$ cat config.mk
export PLATFORM = ihp-sg13g2
export DESIGN_NAME = fetch_unit_flat
export DESIGN_NICKNAME = d
export VERILOG_FILES = /design/src/rtl/fetch_unit_pkg.sv /design/src/rtl/fetch_unit_if.sv /design/src/rtl/fetch_unit.sv /design/src/flat_wrapper.sv
export SDC_FILE = /design/constraint.sdc
export NUM_CORES = 1
export LEC_CHECK = 0
export ABC_AREA = 1
export BUFFER_PORTS_ARGS = -buffer_cell sg13g2_buf_2
export CELL_PAD_IN_SITES_DETAIL_PLACEMENT = 0
export CELL_PAD_IN_SITES_GLOBAL_PLACEMENT = 2
export CORE_MARGIN = 22
export CORE_UTILIZATION = 34
export DETAILED_ROUTE_END_ITERATION = 12
export MAX_ROUTING_LAYER = Metal4
export PLACE_DENSITY_LB_ADDON = 0.1
export SETUP_SLACK_MARGIN = 0.15
export SKIP_CTS_REPAIR_TIMING = 1
export SYNTH_ARGS = -nofsm -noshare
export SYNTH_HDL_FRONTEND = slang
export SYNTH_SLANG_ARGS = --single-unit
$ cat constraint.sdc
create_clock -name clk -period 1.8 [get_ports clk]
set_clock_uncertainty 0.2 [all_clocks]
set_input_delay 0.36 -clock clk [delete_from_list [all_inputs] [get_ports clk]]
set_output_delay 0.36 -clock clk [all_outputs]
set_load 0.02 [all_outputs]
$ cat src/rtl/fetch_unit_pkg.sv
// rtl/fetch_unit_pkg.sv - shared types and ISA constants for the fetch stage
package fetch_unit_pkg;

  localparam int ISA_XLEN = 32;
  localparam logic [ISA_XLEN-1:0] ISA_RESET_VECTOR = 32'h0000_0000;

  typedef enum logic [1:0] {
    FETCH,
    DRAIN,
    READY,
    HALTED
  } fetch_state_e;

endpackage

$ cat src/rtl/fetch_unit_if.sv
// rtl/fetch_unit_if.sv - instruction memory req/ack port between fetch and memory
interface fetch_unit_if
  import fetch_unit_pkg::*;
#(
  parameter int Width = ISA_XLEN
) ();

  logic             mem_req;
  logic [Width-1:0] mem_addr;
  logic             mem_ack;
  logic [31:0]      mem_rdata;

  modport master (
    output mem_req,
    output mem_addr,
    input  mem_ack,
    input  mem_rdata
  );

  modport slave (
    input  mem_req,
    input  mem_addr,
    output mem_ack,
    output mem_rdata
  );

endinterface

$ cat src/rtl/fetch_unit.sv
// rtl/fetch_unit.sv - instruction fetch stage holding the architectural PC
// Fetches at PC over a req/ack port, retires on advance, and obeys trap and debug redirects.
module fetch_unit
  import fetch_unit_pkg::*;
#(
  parameter int               Width       = ISA_XLEN,
  parameter logic [Width-1:0] ResetVector = Width'(ISA_RESET_VECTOR)
) (
  input  logic             clk,
  input  logic             rst,
  input  logic             advance,
  input  logic [Width-1:0] next_pc,
  input  logic             ialign,
  input  logic             trap_take,
  input  logic [Width-1:0] trap_pc,
  input  logic             halt_req,
  input  logic             resume_req,
  input  logic             dpc_we,
  input  logic [Width-1:0] dpc_wdata,
  output logic             halted,
  fetch_unit_if.master     mem,
  output logic [Width-1:0] pc,
  output logic [31:0]      inst,
  output logic             inst_valid,
  output logic             ialign_fault
);

  fetch_state_e     state, state_d;
  logic [Width-1:0] pc_d;
  logic [Width-1:0] req_addr, req_addr_d;
  logic [31:0]      inst_d;
  logic             mem_req_q;
  logic             inst_valid_q;
  logic             halted_q;
  logic             req_done;
  logic [Width-1:0] dpc_aligned;

  // An ack only counts while a request is actually on the bus (not in the first cycle after reset).
  assign req_done    = mem_req_q & mem.mem_ack;
  assign dpc_aligned = {dpc_wdata[Width-1:2], 2'b00};

  assign mem.mem_req  = mem_req_q;
  assign mem.mem_addr = req_addr;
  assign inst_valid   = inst_valid_q;
  assign halted       = halted_q;

  always_comb begin
    state_d      = state;
    pc_d         = pc;
    req_addr_d   = req_addr;
    inst_d       = inst;
    ialign_fault = 1'b0;

    unique case (state)
      FETCH: begin
        if (trap_take) begin
          pc_d = trap_pc;
          // With nothing left in flight we can retarget at once; otherwise wait out the old request.
          if (req_done || !mem_req_q) begin
            req_addr_d = trap_pc;
          end else begin
            state_d = DRAIN;
          end
        end else if (req_done) begin
          inst_d  = mem.mem_rdata;
          state_d = READY;
        end
      end

      DRAIN: begin
        if (trap_take) begin
          pc_d = trap_pc;
        end
        if (req_done) begin
          req_addr_d = trap_take ? trap_pc : pc;
          state_d    = FETCH;
        end
      end

      READY: begin
        if (trap_take) begin
          pc_d       = trap_pc;
          req_addr_d = trap_pc;
          state_d    = FETCH;
        end else if (advance) begin
          if (ialign) begin
            ialign_fault = !rst;
          end else begin
            pc_d       = next_pc;
            req_addr_d = next_pc;
            state_d    = halt_req ? HALTED : FETCH;
          end
        end else if (halt_req) begin
          state_d = HALTED;
        end
      end

      HALTED: begin
        if (dpc_we) begin
          pc_d = dpc_aligned;
        end
        if (resume_req) begin
          req_addr_d = dpc_we ? dpc_aligned : pc;
          state_d    = FETCH;
        end
      end

      default: state_d = FETCH;
    endcase
  end

  // Status outputs are registered from the next state so they line up with the state register.
  always_ff @(posedge clk) begin
    if (rst) begin
      state        <= FETCH;
      pc           <= ResetVector;
      req_addr     <= ResetVector;
      inst         <= '0;
      mem_req_q    <= 1'b0;
      inst_valid_q <= 1'b0;
      halted_q     <= 1'b0;
    end else begin
      state        <= state_d;
      pc           <= pc_d;
      req_addr     <= req_addr_d;
      inst         <= inst_d;
      mem_req_q    <= (state_d == FETCH) || (state_d == DRAIN);
      inst_valid_q <= (state_d == READY);
      halted_q     <= (state_d == HALTED);
    end
  end

endmodule
$ cat src/flat_wrapper.sv
// flat-port wrapper written by rule: the top's interface ports become plain ports
module fetch_unit_flat import fetch_unit_pkg::*;
#(
  parameter int               Width       = ISA_XLEN,
  parameter logic [Width-1:0] ResetVector = Width'(ISA_RESET_VECTOR)
)
  (clk, rst, advance, next_pc, ialign, trap_take, trap_pc, halt_req, resume_req, dpc_we, dpc_wdata, halted, pc, inst, inst_valid, ialign_fault, mem_mem_req, mem_mem_addr, mem_mem_ack, mem_mem_rdata);
  fetch_unit_if #(.Width(Width)) mem_i ();
  input  logic clk;
  input  logic rst;
  input  logic advance;
  input  logic [Width-1:0] next_pc;
  input  logic ialign;
  input  logic trap_take;
  input  logic [Width-1:0] trap_pc;
  input  logic halt_req;
  input  logic resume_req;
  input  logic dpc_we;
  input  logic [Width-1:0] dpc_wdata;
  output logic halted;
  output logic [Width-1:0] pc;
  output logic [31:0] inst;
  output logic inst_valid;
  output logic ialign_fault;
  output wire logic [$bits(mem_i.mem_req)-1:0] mem_mem_req;
  output wire logic [$bits(mem_i.mem_addr)-1:0] mem_mem_addr;
  input wire logic [$bits(mem_i.mem_ack)-1:0] mem_mem_ack;
  input wire logic [$bits(mem_i.mem_rdata)-1:0] mem_mem_rdata;
  assign mem_mem_req = mem_i.mem_req;
  assign mem_mem_addr = mem_i.mem_addr;
  assign mem_i.mem_ack = mem_mem_ack;
  assign mem_i.mem_rdata = mem_mem_rdata;
  fetch_unit #(.Width(Width), .ResetVector(ResetVector)) u_core (.clk(clk), .rst(rst), .advance(advance), .next_pc(next_pc), .ialign(ialign), .trap_take(trap_take), .trap_pc(trap_pc), .halt_req(halt_req), .resume_req(resume_req), .dpc_we(dpc_we), .dpc_wdata(dpc_wdata), .halted(halted), .mem(mem_i), .pc(pc), .inst(inst), .inst_valid(inst_valid), .ialign_fault(ialign_fault));
endmodule
==> Word level (Yosys, flattened, before mapping) <==
Index checks and enable logic that the tools add are counted.
{ "classes": {"n_bitwise": 2, "eq_ne": 12, "n_reduce_logical": 10, "n_mux": 26} }
{ "ops": {"columns": ["operator", "n"], "rows": [
  ["$mux W32", 9],
  ["$pmux W32 S4", 1],
  ["$pmux W32 S3", 1],
  ["$mux W2", 10],
  ["$eq A2 B2 Y1 const B", 4],
  ["$pmux W2 S4", 1],
  ["$ne A3 B3 Y1 const B", 2],
  ["$reduce_and A6 Y1", 1],
  ["$eq A2 B1 Y1 const B", 2],
  ["$logic_not A2 Y1", 2],
  ["$mux W1", 4],
  ["$ne A2 B1 Y1 const B", 2],
  ["$ne A2 B2 Y1 const B", 2],
  ["$reduce_and A3 Y1", 1],
  ["$logic_not A1 Y1", 2],
  ["$logic_or A1 B1 Y1", 2],
  ["$reduce_and A2 Y1", 1],
  ["$reduce_or A2 Y1", 1],
  ["$and A1 B1 Y1", 1],
  ["$not A1 Y1", 1]
]} }
{ "word_totals": {"reg_bits": 101, "input_bits": 137, "elab_cells": 57, "output_inout_bits": 100} }

==> Depth between registers and ports, before layout <==
Gate-level depths: netlist of run 1.
{ "depth": {"ltp_word": 7, "depth_mapped": 11, "depth_no_buf": 8} }

==> Worst setup path after synthesis of run 1 <==
Ideal clock, no wire load.
{ "synth_path": {"kind": "input to output", "startpoint": "input trap_take", "endpoint": "output ialign_fault", "cell_stages": 4, "path_buffers": 1, "required_ps": 1240, "arrival_time_ps": 851, "setup_slack_ps": 389, "cell_sequence": "buf_8 -> nor3_2 -> inv_1 -> nor3_1"} }
{ "synth_between": {"elab_chain_cells": 2} }
{ "synth_lines": {"columns": ["item", "line", "source"], "rows": [
  ["from (decl)", "flat_wrapper.sv:14", "input logic trap_take;"],
  ["$mux W1", "fetch_unit.sv:81", "if (trap_take) begin"],
  ["$mux W1", "fetch_unit.sv:54", "unique case (state)"],
  ["to (decl)", "flat_wrapper.sv:24", "output logic ialign_fault;"]
]} }
No other way between the ends.

==> Worst setup path after layout of run 1 <==
{ "layout_path": {"startpoint": "register u_core.state[1]", "endpoint": "output ialign_fault"} }
{ "layout_between": {"elab_chain_cells": 2} }
{ "layout_lines": {"columns": ["item", "line", "source"], "rows": [
  ["from (decl)", "fetch_unit.sv:28", "fetch_state_e state, state_d;"],
  ["from (signal assigned)", "fetch_unit.sv:123", "state <= state_d;"],
  ["$eq A2 B2 Y1", "fetch_unit.sv:54", null],
  ["$mux W1", "fetch_unit.sv:54", null]
]} }
No other way between the ends.

==> metrics.yaml, run 1 <==
hold_depth: 2
wl_um: 36900
tap_cells: 0
synth_cell_types: 23
diodes: 0
rsz0062_at_grt: "yes"
path_cells: "inv_4 > nor3_2 > buf_2 > inv_1 > nor3_2 > buf_2"
core_sq_um: 37800
die_x_um: 240
grt_pass1_vias: 7687
violations: "fanout limit"
r2r_cells: 11
drc_errors: 0
synthTopCellsByArea: "dfrbpq_1 (38%), nand2_1 (22%), nand2_2 (5.2%), a21oi_1 (4.6%), nor2_1 (4.4%)"
crit_slowest_cell: "dfrbpq_2"
grt_max_degree: 17
clockBufferDepth: 2
yosysMostFrequentCell: "nand2_1"
total_power_uw: 6710
fp.dieH_um: 240
grt-ovfl-total: 0
antenna_found_initial: 0
wl_metal4_um: 683
crit_cells: 6
drt-initial-drc-count: 273
port_buffers: 234
cts-buffers-inserted: 17
nets: 1619
hold_class: "in2reg"
slew_viol_final: 0
ys.warnings.count: 1
ys_seq_area_frac: 0.377
track_usage: 0.117
synth_top_area_frac: 0.377
synth_seq_cells: 101
ys.flop_type: "dfrbpq_1"
ios: 237
rows: 51
synthCells: 1074
globalplace.congestion: 0.713
wl_metal3_um: 17300
grt_pass1_wl_um: 54500
postRouteAntennaNets: 0
cts_root_buf: "buf_8"
vias: 7311
die_area_sq_um: 57800
maxCapViolCount: 0
dp_hpwl_um: 30700
wl_metal2_um: 18800
critPathRequiredTime_ns: 1.24
syn_area_per_cell_sq_um: 12.2
synth_common_cells: "nand2_1 (392), inv_1 (102), dfrbpq_1 (101)"
slowest_delay_ns: 0.22
post_drt_wl_per_cell_um: 24.7
final_core_util: 0.448
cts.reportedPaths.clkPinSlew_ns: 0.03
drv_fanout: 1
initial_core_util: 0.347
netlist_area_sq_um: 13100
areaGrowthSynthToFinish_pct: 29.1
dr.pass1.iters: 4
fin_crit_ns: 1.56
tightest_slew_ns: 0.220
p_leak_uw: 1.36
crit_fanout: 5
setup_viol: 0
synth_top_cell_by_area: "dfrbpq_1"
clock_sinks: 101
finalHoldViolCount: 0
vias_per_cell: 4.90
critPathBufInv: 4
cp_top_family: "buffers and inverters"
pwr_density_cell_nw_per_um2: 396
maxSlewHeadroom: 0.912
worstSkewPairLatency_ns: 0.31
min_period_over_period: 0.867
max_freq_mhz: 641
cts_max_level: 4
outcome: "finished with violations"
critPathCaptureType: "output port"
setup.worst_path.class: "reg2out"
start_kind: "flop"
ir_drop_mv: 19.9
arrival_ns: 1.00
rrSetupSlack_ns: 0.31
layout-drive-gt1-share: 0.264
cts_tree: "done"
routed.top_layer: "Metal4"
==> layout by cell type, fill, tap and decap left out, types with 7 or more instances in the layout <==
cell type / Yosys / final
nor2_1: 80 / 80
o21ai_1: 64 / 64
a21oi_1: 66 / 66
buf_4: 4 / 7
nand3_1: 31 / 31
nor2b_2: 31 / 31
inv_1: 102 / 113
nand2_2: 63 / 63
buf_8: 6 / 7
buf_16: 7 / 16
dfrbpq_1: 101 / 99
buf_2: 31 / 262
nand2b_1: 29 / 29
buf_1: 20 / 82
tiehi: 1 / 101
nor3_1: 34 / 33
nand2_1: 392 / 392
==> per-stage QoR <==
stage	hold slack (ns)	TNS, ns	worst slack, ns	instance area (sq um)	cells
global route	0.0105	0	0.137	16900	1491
CTS	-0.00258	-0.00346	-0.00346	16800	1482
global placement	0.0754	0	0.103	16000	1454
floorplan	0.125	0	0.389	13800	1174
finish	0.0414	0	0.240	16900	1491
detailed placement	0.0780	0	0.0981	16000	1454
==> power breakdown <==
group	switching, uW	internal [uW]
registers	84.9	3290
logic	700	547
clock network	736	1350
==> state kept, by name, indices dropped and copies added (netlist names) <==
name / cells
u_core.inst: 32
u_core.mem.mem_addr: 32
u_core.pc: 32
u_core.state: 2
u_core.halted: 1
u_core.inst_valid: 1
u_core.mem.mem_req: 1
==> cell type report <==
| type | instances | area, sq um |
|---|---|---|
| tie | 101 | 733 |
| sequential | 101 | 4950 |
| clock buffer | 17 | 749 |
| clock inverter | 11 | 59.9 |
| timing repair buffer | 357 | 3220 |
| inverter | 106 | 588 |
| multi-input combinational | 798 | 6630 |
| fill | 2531 | 20800 |
==> metal layers <==
metal   global-route usage  vias to the layer above
Metal5                   -                        -
Metal4                   0                        0
Metal3               0.144                       85
Metal2               0.199                     3134
Metal1                   -                     4092
==> logic make-up (layout without fill, tap and decap cells) <==
group | after synthesis | in the layout | synth area share
simple gates | 668 | 668 | 0.415
other cells | 1 | 101 | 0.000554
buf+inv | 174 | 491 | 0.117
flops | 101 | 101 | 0.377
compound gates | 130 | 130 | 0.0900
==> worst paths after layout <==
check                                                  start                             endpoint
worst min-delay path                                     rst           u_core.state[1]$_SDFF_PP0_
worst min register to register  u_core.inst[28]$_SDFFE_PP0P_         u_core.inst[28]$_SDFFE_PP0P_
worst max register to register    u_core.state[1]$_SDFF_PP0_  u_core.mem.mem_addr[2]$_SDFFE_PP0P_
worst max-delay path              u_core.state[1]$_SDFF_PP0_                         ialign_fault
No activity file was read; power rests on OpenSTA's default activity.
==> run 2: changes to the inputs <==
==> constraint.sdc (replaced) <==
create_clock -name clk -period 1.8 [get_ports clk]
set_clock_uncertainty 0.2 [all_clocks]
set_input_delay 0.18 -clock clk [delete_from_list [all_inputs] [get_ports clk]]
set_output_delay 0.18 -clock clk [all_outputs]
set_load 0.02 [all_outputs]
==> metrics.yaml, run 2 (synthesis gave the netlist of run 1 again) <==
fin_crit_ns: 1.51  # was 1.56 ns
crit_fanout: 7  # was 5
globalplace.congestion: 0.708  # was 0.713
slowest_delay_ns: 0.25  # was 0.22 ns
crit_slowest_cell: "dfrbpq_2"  # unchanged
p_int_uw: 5190  # was 5180 uW
tap_cells: 0  # unchanged
worstSkewPairLatency_ns: 0.30  # was 0.31 ns
start_kind: "flop"  # unchanged
cts.reportedPaths.clkPinSlew_ns: 0.03  # about the same
vias_per_cell: 4.94  # was 4.90
outcome: "finished with violations"  # unchanged
worst_slack_ns: 0.293  # was 0.240 ns
hold_depth: 5  # was 2
port_buffers: 234  # unchanged
wl_um: 37600  # was 36900 um
antenna_found_initial: 0  # unchanged
fp.dieH_um: 240  # unchanged
hp-start: "next_pc[0]"  # was rst
clock_sinks: 101  # unchanged
p_sw_frac: 0.226  # was 0.227
grt_max_degree: 17  # unchanged
core_sq_um: 37800  # unchanged
rows: 51  # unchanged
post_drt_wl_per_cell_um: 24.8  # was 24.7 um
cts_max_level: 4  # unchanged
power_switching_uw: 1520  # about the same
die_x_um: 240  # unchanged
die_area_sq_um: 57800  # unchanged
tightest_slew_ns: 0.256  # was 0.220 ns
critPathCaptureType: "flop"  # was output port
maxCapViolCount: 0  # unchanged
nets: 1646  # was 1619
wl_metal2_um: 19600  # was 18800 um
grt_pass1_wl_um: 55000  # was 54500 um
critPathRequiredTime_ns: 1.79  # was 1.24 ns
drt-initial-drc-count: 303  # was 273
nFillCells: 2491  # was 2531
final_common_cell: "nand2_1"  # unchanged
final_core_util: 0.460  # was 0.448
drc_errors: 0  # unchanged
critPathBufInv: 3  # was 4
arrival_ns: 1.49  # was 1.00 ns
max_freq_mhz: 663  # was 641 MHz
slew_viol_final: 0  # unchanged
holdPathEnd: "u_core.pc[0]$_SDFFE_PP0P_"  # was u_core.state[1]$_SDFF_PP0_
cp_top_family: "simple AND/OR/NAND/NOR gates"  # was buffers and inverters
cts_tree: "done"  # unchanged
crit_top_cell: "nand2_2"
cts-buffers-inserted: 17  # unchanged
violations: "fanout limit"  # unchanged
layout-drive-gt1-share: 0.252  # was 0.264
postRouteAntennaNets: 0  # unchanged
r2r-end: "u_core.mem.mem_addr[28]$_SDFFE_PP0P_"  # was u_core.mem.mem_addr[2]$_SDFFE_PP0P_
dp_hpwl_um: 30800  # was 30700 um
finalHoldViolCount: 0  # unchanged
p_leak_uw: 1.34  # was 1.36 uW
drv_fanout: 1  # unchanged
wl_metal3_um: 17400  # was 17300 um
grt-ovfl-total: 0  # unchanged
pwr_density_cell_nw_per_um2: 387  # was 396 nW/um^2
place_ws_ns: 0.0541  # was 0.0981 ns
rsz0062_at_grt: "no"  # was yes
ir_drop_mv: 7.79  # was 19.9 mV
cts_root_buf: "buf_8"  # unchanged
clkPwrFrac: 0.309  # was 0.311
r2r_cells: 9  # was 11
placed_area_sq_um: 15900  # was 16000 sq um
wl_metal4_um: 647  # was 683 um
fin_setup_tns_ns: 0  # unchanged
setup_viol: 0  # unchanged
rrSetupSlack_ns: 0.29  # was 0.31 ns
design_area_sq_um: 17300  # was 16900 sq um
path_cells: "inv_4 > nor3_2 > nand2_2 > nand3_1 > buf_1 > buf_2 > nand2_2 > nand2_1 > nor2b_2"  # was inv_4 > nor3_2 > buf_2 > inv_1 > nor3_2 > buf_2
dr.pass1.iters: 4  # unchanged
clockBufferDepth: 2  # unchanged
min_period_over_period: 0.837  # was 0.867
ios: 237  # unchanged
power_frac_comb: 0.187  # was 0.186
seqPwrFrac: 0.503  # about the same
areaGrowthSynthToFinish_pct: 32.3  # was 29.1%
r2r-start: "u_core.state[1]$_SDFF_PP0_"  # unchanged
hold_class: "in2reg"  # unchanged
vias: 7500  # was 7311
grt_pass1_vias: 7753  # was 7687
initial_core_util: 0.347  # unchanged
track_usage: 0.117  # about the same
layout_common_cells: "nand2_1 (392), buf_2 (258), inv_1 (113)"  # was nand2_1 (392), buf_2 (262), inv_1 (113)
diodes: 0  # unchanged
maxSlewHeadroom: 0.898  # was 0.912
setup.worst_path.class: "reg2reg"  # was reg2out
-- run 2: changes by cell type in the layout (fill, tap and decap cells not counted) --
| cell | delta |
|---|---|
| buf_8 | -4 |
| nor2_1 | -1 |
| buf_2 | -4 |
| buf_4 | -2 |
| nor3_2 | -1 |
| nor2_2 | +1 |
| dfrbpq_2 | -1 |
| dlygate4sd3_1 | +35 |
| buf_1 | +2 |
| nor3_1 | +1 |
| dfrbpq_1 | +1 |
-- run 2: worst max path at each step --
stage / startpoint / depth (start not counted) / slack [ns] / endpoint
3_5_place_dp: u_core.state[1]$_SDFF_PP0_ / 6 / 0.05 / u_core.inst[11]$_SDFFE_PP0P_
5_1_grt: u_core.state[1]$_SDFF_PP0_ / 9 / 0.18 / u_core.mem.mem_addr[25]$_SDFFE_PP0P_
4_1_cts: u_core.state[1]$_SDFF_PP0_ / 6 / 0.05 / u_core.inst[11]$_SDFFE_PP0P_
6_report: u_core.state[1]$_SDFF_PP0_ / 9 / 0.29 / u_core.mem.mem_addr[28]$_SDFFE_PP0P_
2_1_floorplan: u_core.state[1]$_SDFF_PP0_ / 11 / 0.54 / u_core.mem.mem_addr[13]$_SDFFE_PP0P_
3_3_place_gp: u_core.state[1]$_SDFF_PP0_ / 6 / 0.08 / u_core.inst[7]$_SDFFE_PP0P_
-- run 2: layout make-up --
| type | count | area [sq um] | area share |
|---|---|---|---|
| Multi-Input combinational cell | 798 | 6630 | 0.382 |
| Sequential cell | 101 | 4950 | 0.285 |
| Timing Repair Buffer | 384 | 3640 | 0.210 |
| Clock buffer | 17 | 749 | 0.0432 |
| Tie cell | 101 | 733 | 0.0423 |
| Inverter | 106 | 588 | 0.0339 |
| Clock inverter | 11 | 59.9 | 0.00345 |
-- run 2: per-layer routing --
| metal | global-route usage | part of all wire |
|---|---|---|
| Metal5 | - | 0 |
| Metal3 | 0.142 | 0.46 |
| Metal2 | 0.202 | 0.52 |
| Metal4 | 0.000983 | 0.017 |
-- run 2: power by group through the flow --
stage / registers [uW] / clock network [uW] / logic, uW
finish: 3380 / 2080 / 1260
global route: 3400 / 2220 / 1400
CTS: 3380 / 2140 / 1230
detailed placement: 3410 / 0 / 1220
global placement: 3400 / 0 / 1220
floorplan: 3490 / 0 / 755
-- run 2: stage by stage --
stage               hold slack (ns)  power (uW)  cells
floorplan                     0.121        4240   1174
global placement             0.0740        4630   1453
detailed placement           0.0766        4630   1453
CTS                          -0.164        6750   1481
global route                 0.0206        7020   1518
finish                      0.00850        6710   1518
-- run 2: worst reg2reg max path: cells and delay by family (launching register included) --
kind / cells / stage delay (ns)
and+or+nand+nor: 6 / 0.51
buffers and inverters: 3 / 0.43
DFF: 1 / 0.25
==> run 3: changes to the inputs <==
- CORE_UTILIZATION: 34 -> 28
- clock period: 1.8 -> 1.2 ns (I/O delays scaled with it)
==> metrics.yaml, run 3 (synthesis gave the netlist of run 1 again) <==
outcome: "finished with violations"  # unchanged
violations: "hold timing, fanout limit, setup timing"  # was fanout limit
fp.dieH_um: 260  # was 240 um
dr.pass1.iters: 4  # unchanged
cts_root_buf: "buf_8"  # unchanged
fin_crit_ns: 1.38  # was 1.51 ns
drv_fanout: 1  # unchanged
globalplace.congestion: 0.701  # was 0.708
critPathRequiredTime_ns: 1.19  # was 1.79 ns
place_ws_ns: -0.208  # was 0.0541 ns
p_sw_frac: 0.229  # was 0.226
routed.top_layer: "Metal4"  # unchanged
areaGrowthSynthToFinish_pct: 63.1  # was 32.3%
rsz0062_at_grt: "yes"  # was no
wl_metal4_um: 432  # was 647 um
critPathCaptureType: "flop"  # unchanged
final_common_cell: "nand2_1"  # unchanged
cts.reportedPaths.clkPinSlew_ns: 0.03  # about the same
hp-start: "resume_req"  # was next_pc[0]
nets: 1820  # was 1646
start_kind: "flop"  # unchanged
tightest_slew_ns: 0.177  # was 0.256 ns
hold_class: "in2reg"  # unchanged
finalHoldViolCount: 6  # was 0
power_frac_comb: 0.241  # was 0.187
antenna_found_initial: 0  # unchanged
dpl.cell_count: 1567  # was 1453
post_drt_wl_per_cell_um: 24.4  # was 24.8 um
drt-initial-drc-count: 284  # was 303
wl_metal2_um: 22200  # was 19600 um
port_buffers: 234  # unchanged
seqPwrFrac: 0.469  # was 0.503
whs_ns: -0.0237  # was 0.00850 ns
r2r_cells: 9  # unchanged
clockBufferDepth: 2  # unchanged
core_sq_um: 46500  # was 37800 sq um
dp_hpwl_um: 33400  # was 30800 um
min_period_over_period: 1.15  # was 0.837
setup_viol: 97  # was 0
layout_common_cells: "nand2_1 (337), buf_2 (264), buf_1 (128)"  # was nand2_1 (392), buf_2 (258), inv_1 (113)
fin_setup_tns_ns: -10.89  # was 0 ns
cts-buffers-inserted: 17  # unchanged
r2r-end: "u_core.inst[6]$_SDFFE_PP0P_"  # was u_core.mem.mem_addr[28]$_SDFFE_PP0P_
rrSetupSlack_ns: -0.18  # was 0.29 ns
maxCapViolCount: 0  # unchanged
power_switching_uw: 2480  # was 1520 uW
die_x_um: 260  # was 240 um
clkPwrFrac: 0.291  # was 0.309
setup.worst_path.class: "reg2reg"  # unchanged
postRouteAntennaNets: 0  # unchanged
slew_viol_final: 0  # unchanged
r2r-start: "u_core.state[1]$_SDFF_PP0_"  # unchanged
final_core_util: 0.459  # was 0.460
track_usage: 0.108  # was 0.117
tap_cells: 0  # unchanged
clock_sinks: 101  # unchanged
holdPathEnd: "u_core.halted$_SDFF_PP0_"  # was u_core.pc[0]$_SDFFE_PP0P_
cts_max_level: 4  # unchanged
maxSlewHeadroom: 0.929  # was 0.898
p_leak_uw: 1.72  # was 1.34 uW
die_area_sq_um: 67800  # was 57800 sq um
grt-ovfl-total: 0  # unchanged
wl_um: 41300  # was 37600 um
diodes: 0  # unchanged
worstSkewPairLatency_ns: 0.30  # about the same
max_freq_mhz: 725  # was 663 MHz
hold_depth: 6  # was 5
initial_core_util: 0.282  # was 0.347
worst_slack_ns: -0.180  # was 0.293 ns
arrival_ns: 1.37  # was 1.49 ns
rows: 57  # was 51
crit_fanout: 8  # was 7
vias: 8162  # was 7500
drc_errors: 0  # unchanged
grt_max_degree: 17  # unchanged
grt_pass1_vias: 8432  # was 7753
pwr_density_cell_nw_per_um2: 506  # was 387 nW/um^2
vias_per_cell: 4.82  # was 4.94
stdcell_count: 1692  # was 1518
p_int_uw: 8350  # was 5190 uW
wl_metal3_um: 18700  # was 17400 um
grt_pass1_wl_um: 59500  # was 55000 um
layout-drive-gt1-share: 0.343  # was 0.252
ir_drop_mv: 23.8  # was 7.79 mV
ios: 237  # unchanged
cts_tree: "done"  # unchanged
total_power_uw: 10800  # was 6710 uW
run 3: changes by cell type in the layout (fill, tap and decap cells not counted), sizes merged:
cell         before  now
dlygate4sd3      35   59
buf             366  516
run 3: cell type report:
| cell class | count | area [sq um] |
|---|---|---|
| Tie cell | 101 | 733 |
| Timing Repair Buffer | 558 | 7300 |
| Clock buffer | 17 | 749 |
| Inverter | 106 | 630 |
| Clock inverter | 11 | 59.9 |
| Multi-Input combinational cell | 798 | 6940 |
| Fill cell | 3029 | 25200 |
| Sequential cell | 101 | 4970 |
run 3: through the flow:
stage / instance area [sq um] / hold WS [ns]
finish: 21400 / -0.0237
global route: 21400 / -0.0591
CTS: 18500 / -0.235
detailed placement: 17700 / 0.0766
global placement: 17700 / 0.0736
floorplan: 14000 / 0.0605
run 3: critical path, stage by stage, from the launching register on:
cell	delay (ns)
dfrbpq_2	0.21
buf_1	0.09
nor2_2	0.13
nand3_1	0.12
buf_4	0.11
buf_16	0.08
buf_16	0.08
buf_8	0.07
o21ai_1	0.11
a21oi_1	0.05
run 3: how the worst max path moves through the flow:
stage / start / end / cells after the start
6_report: u_core.state[1]$_SDFF_PP0_ / u_core.inst[6]$_SDFFE_PP0P_ / 9
5_1_grt: u_core.state[1]$_SDFF_PP0_ / u_core.pc[1]$_SDFFE_PP0P_ / 12
4_1_cts: u_core.state[1]$_SDFF_PP0_ / ialign_fault / 6
3_5_place_dp: u_core.state[0]$_SDFF_PP0_ / u_core.inst[16]$_SDFFE_PP0P_ / 6
3_3_place_gp: u_core.state[1]$_SDFF_PP0_ / u_core.pc[18]$_SDFFE_PP0P_ / 8
2_1_floorplan: u_core.state[1]$_SDFF_PP0_ / u_core.mem.mem_addr[13]$_SDFFE_PP0P_ / 11
run 3: metal layers:
metal,up-vias,track usage
Metal4,0,0
Metal1,4504,-
Metal5,-,-
Metal2,3567,0.184
Metal3,91,0.132
run 3: power by group through the flow:
stage / Combinational [uW] / Sequential, uW / Clock (uW)
3_5_place_dp: 2150 / 5110 / 0
3_3_place_gp: 2150 / 5110 / 0
2_1_floorplan: 1150 / 5230 / 0
6_report: 2610 / 5070 / 3150
4_1_cts: 2160 / 5070 / 3240
5_1_grt: 2840 / 5100 / 3370
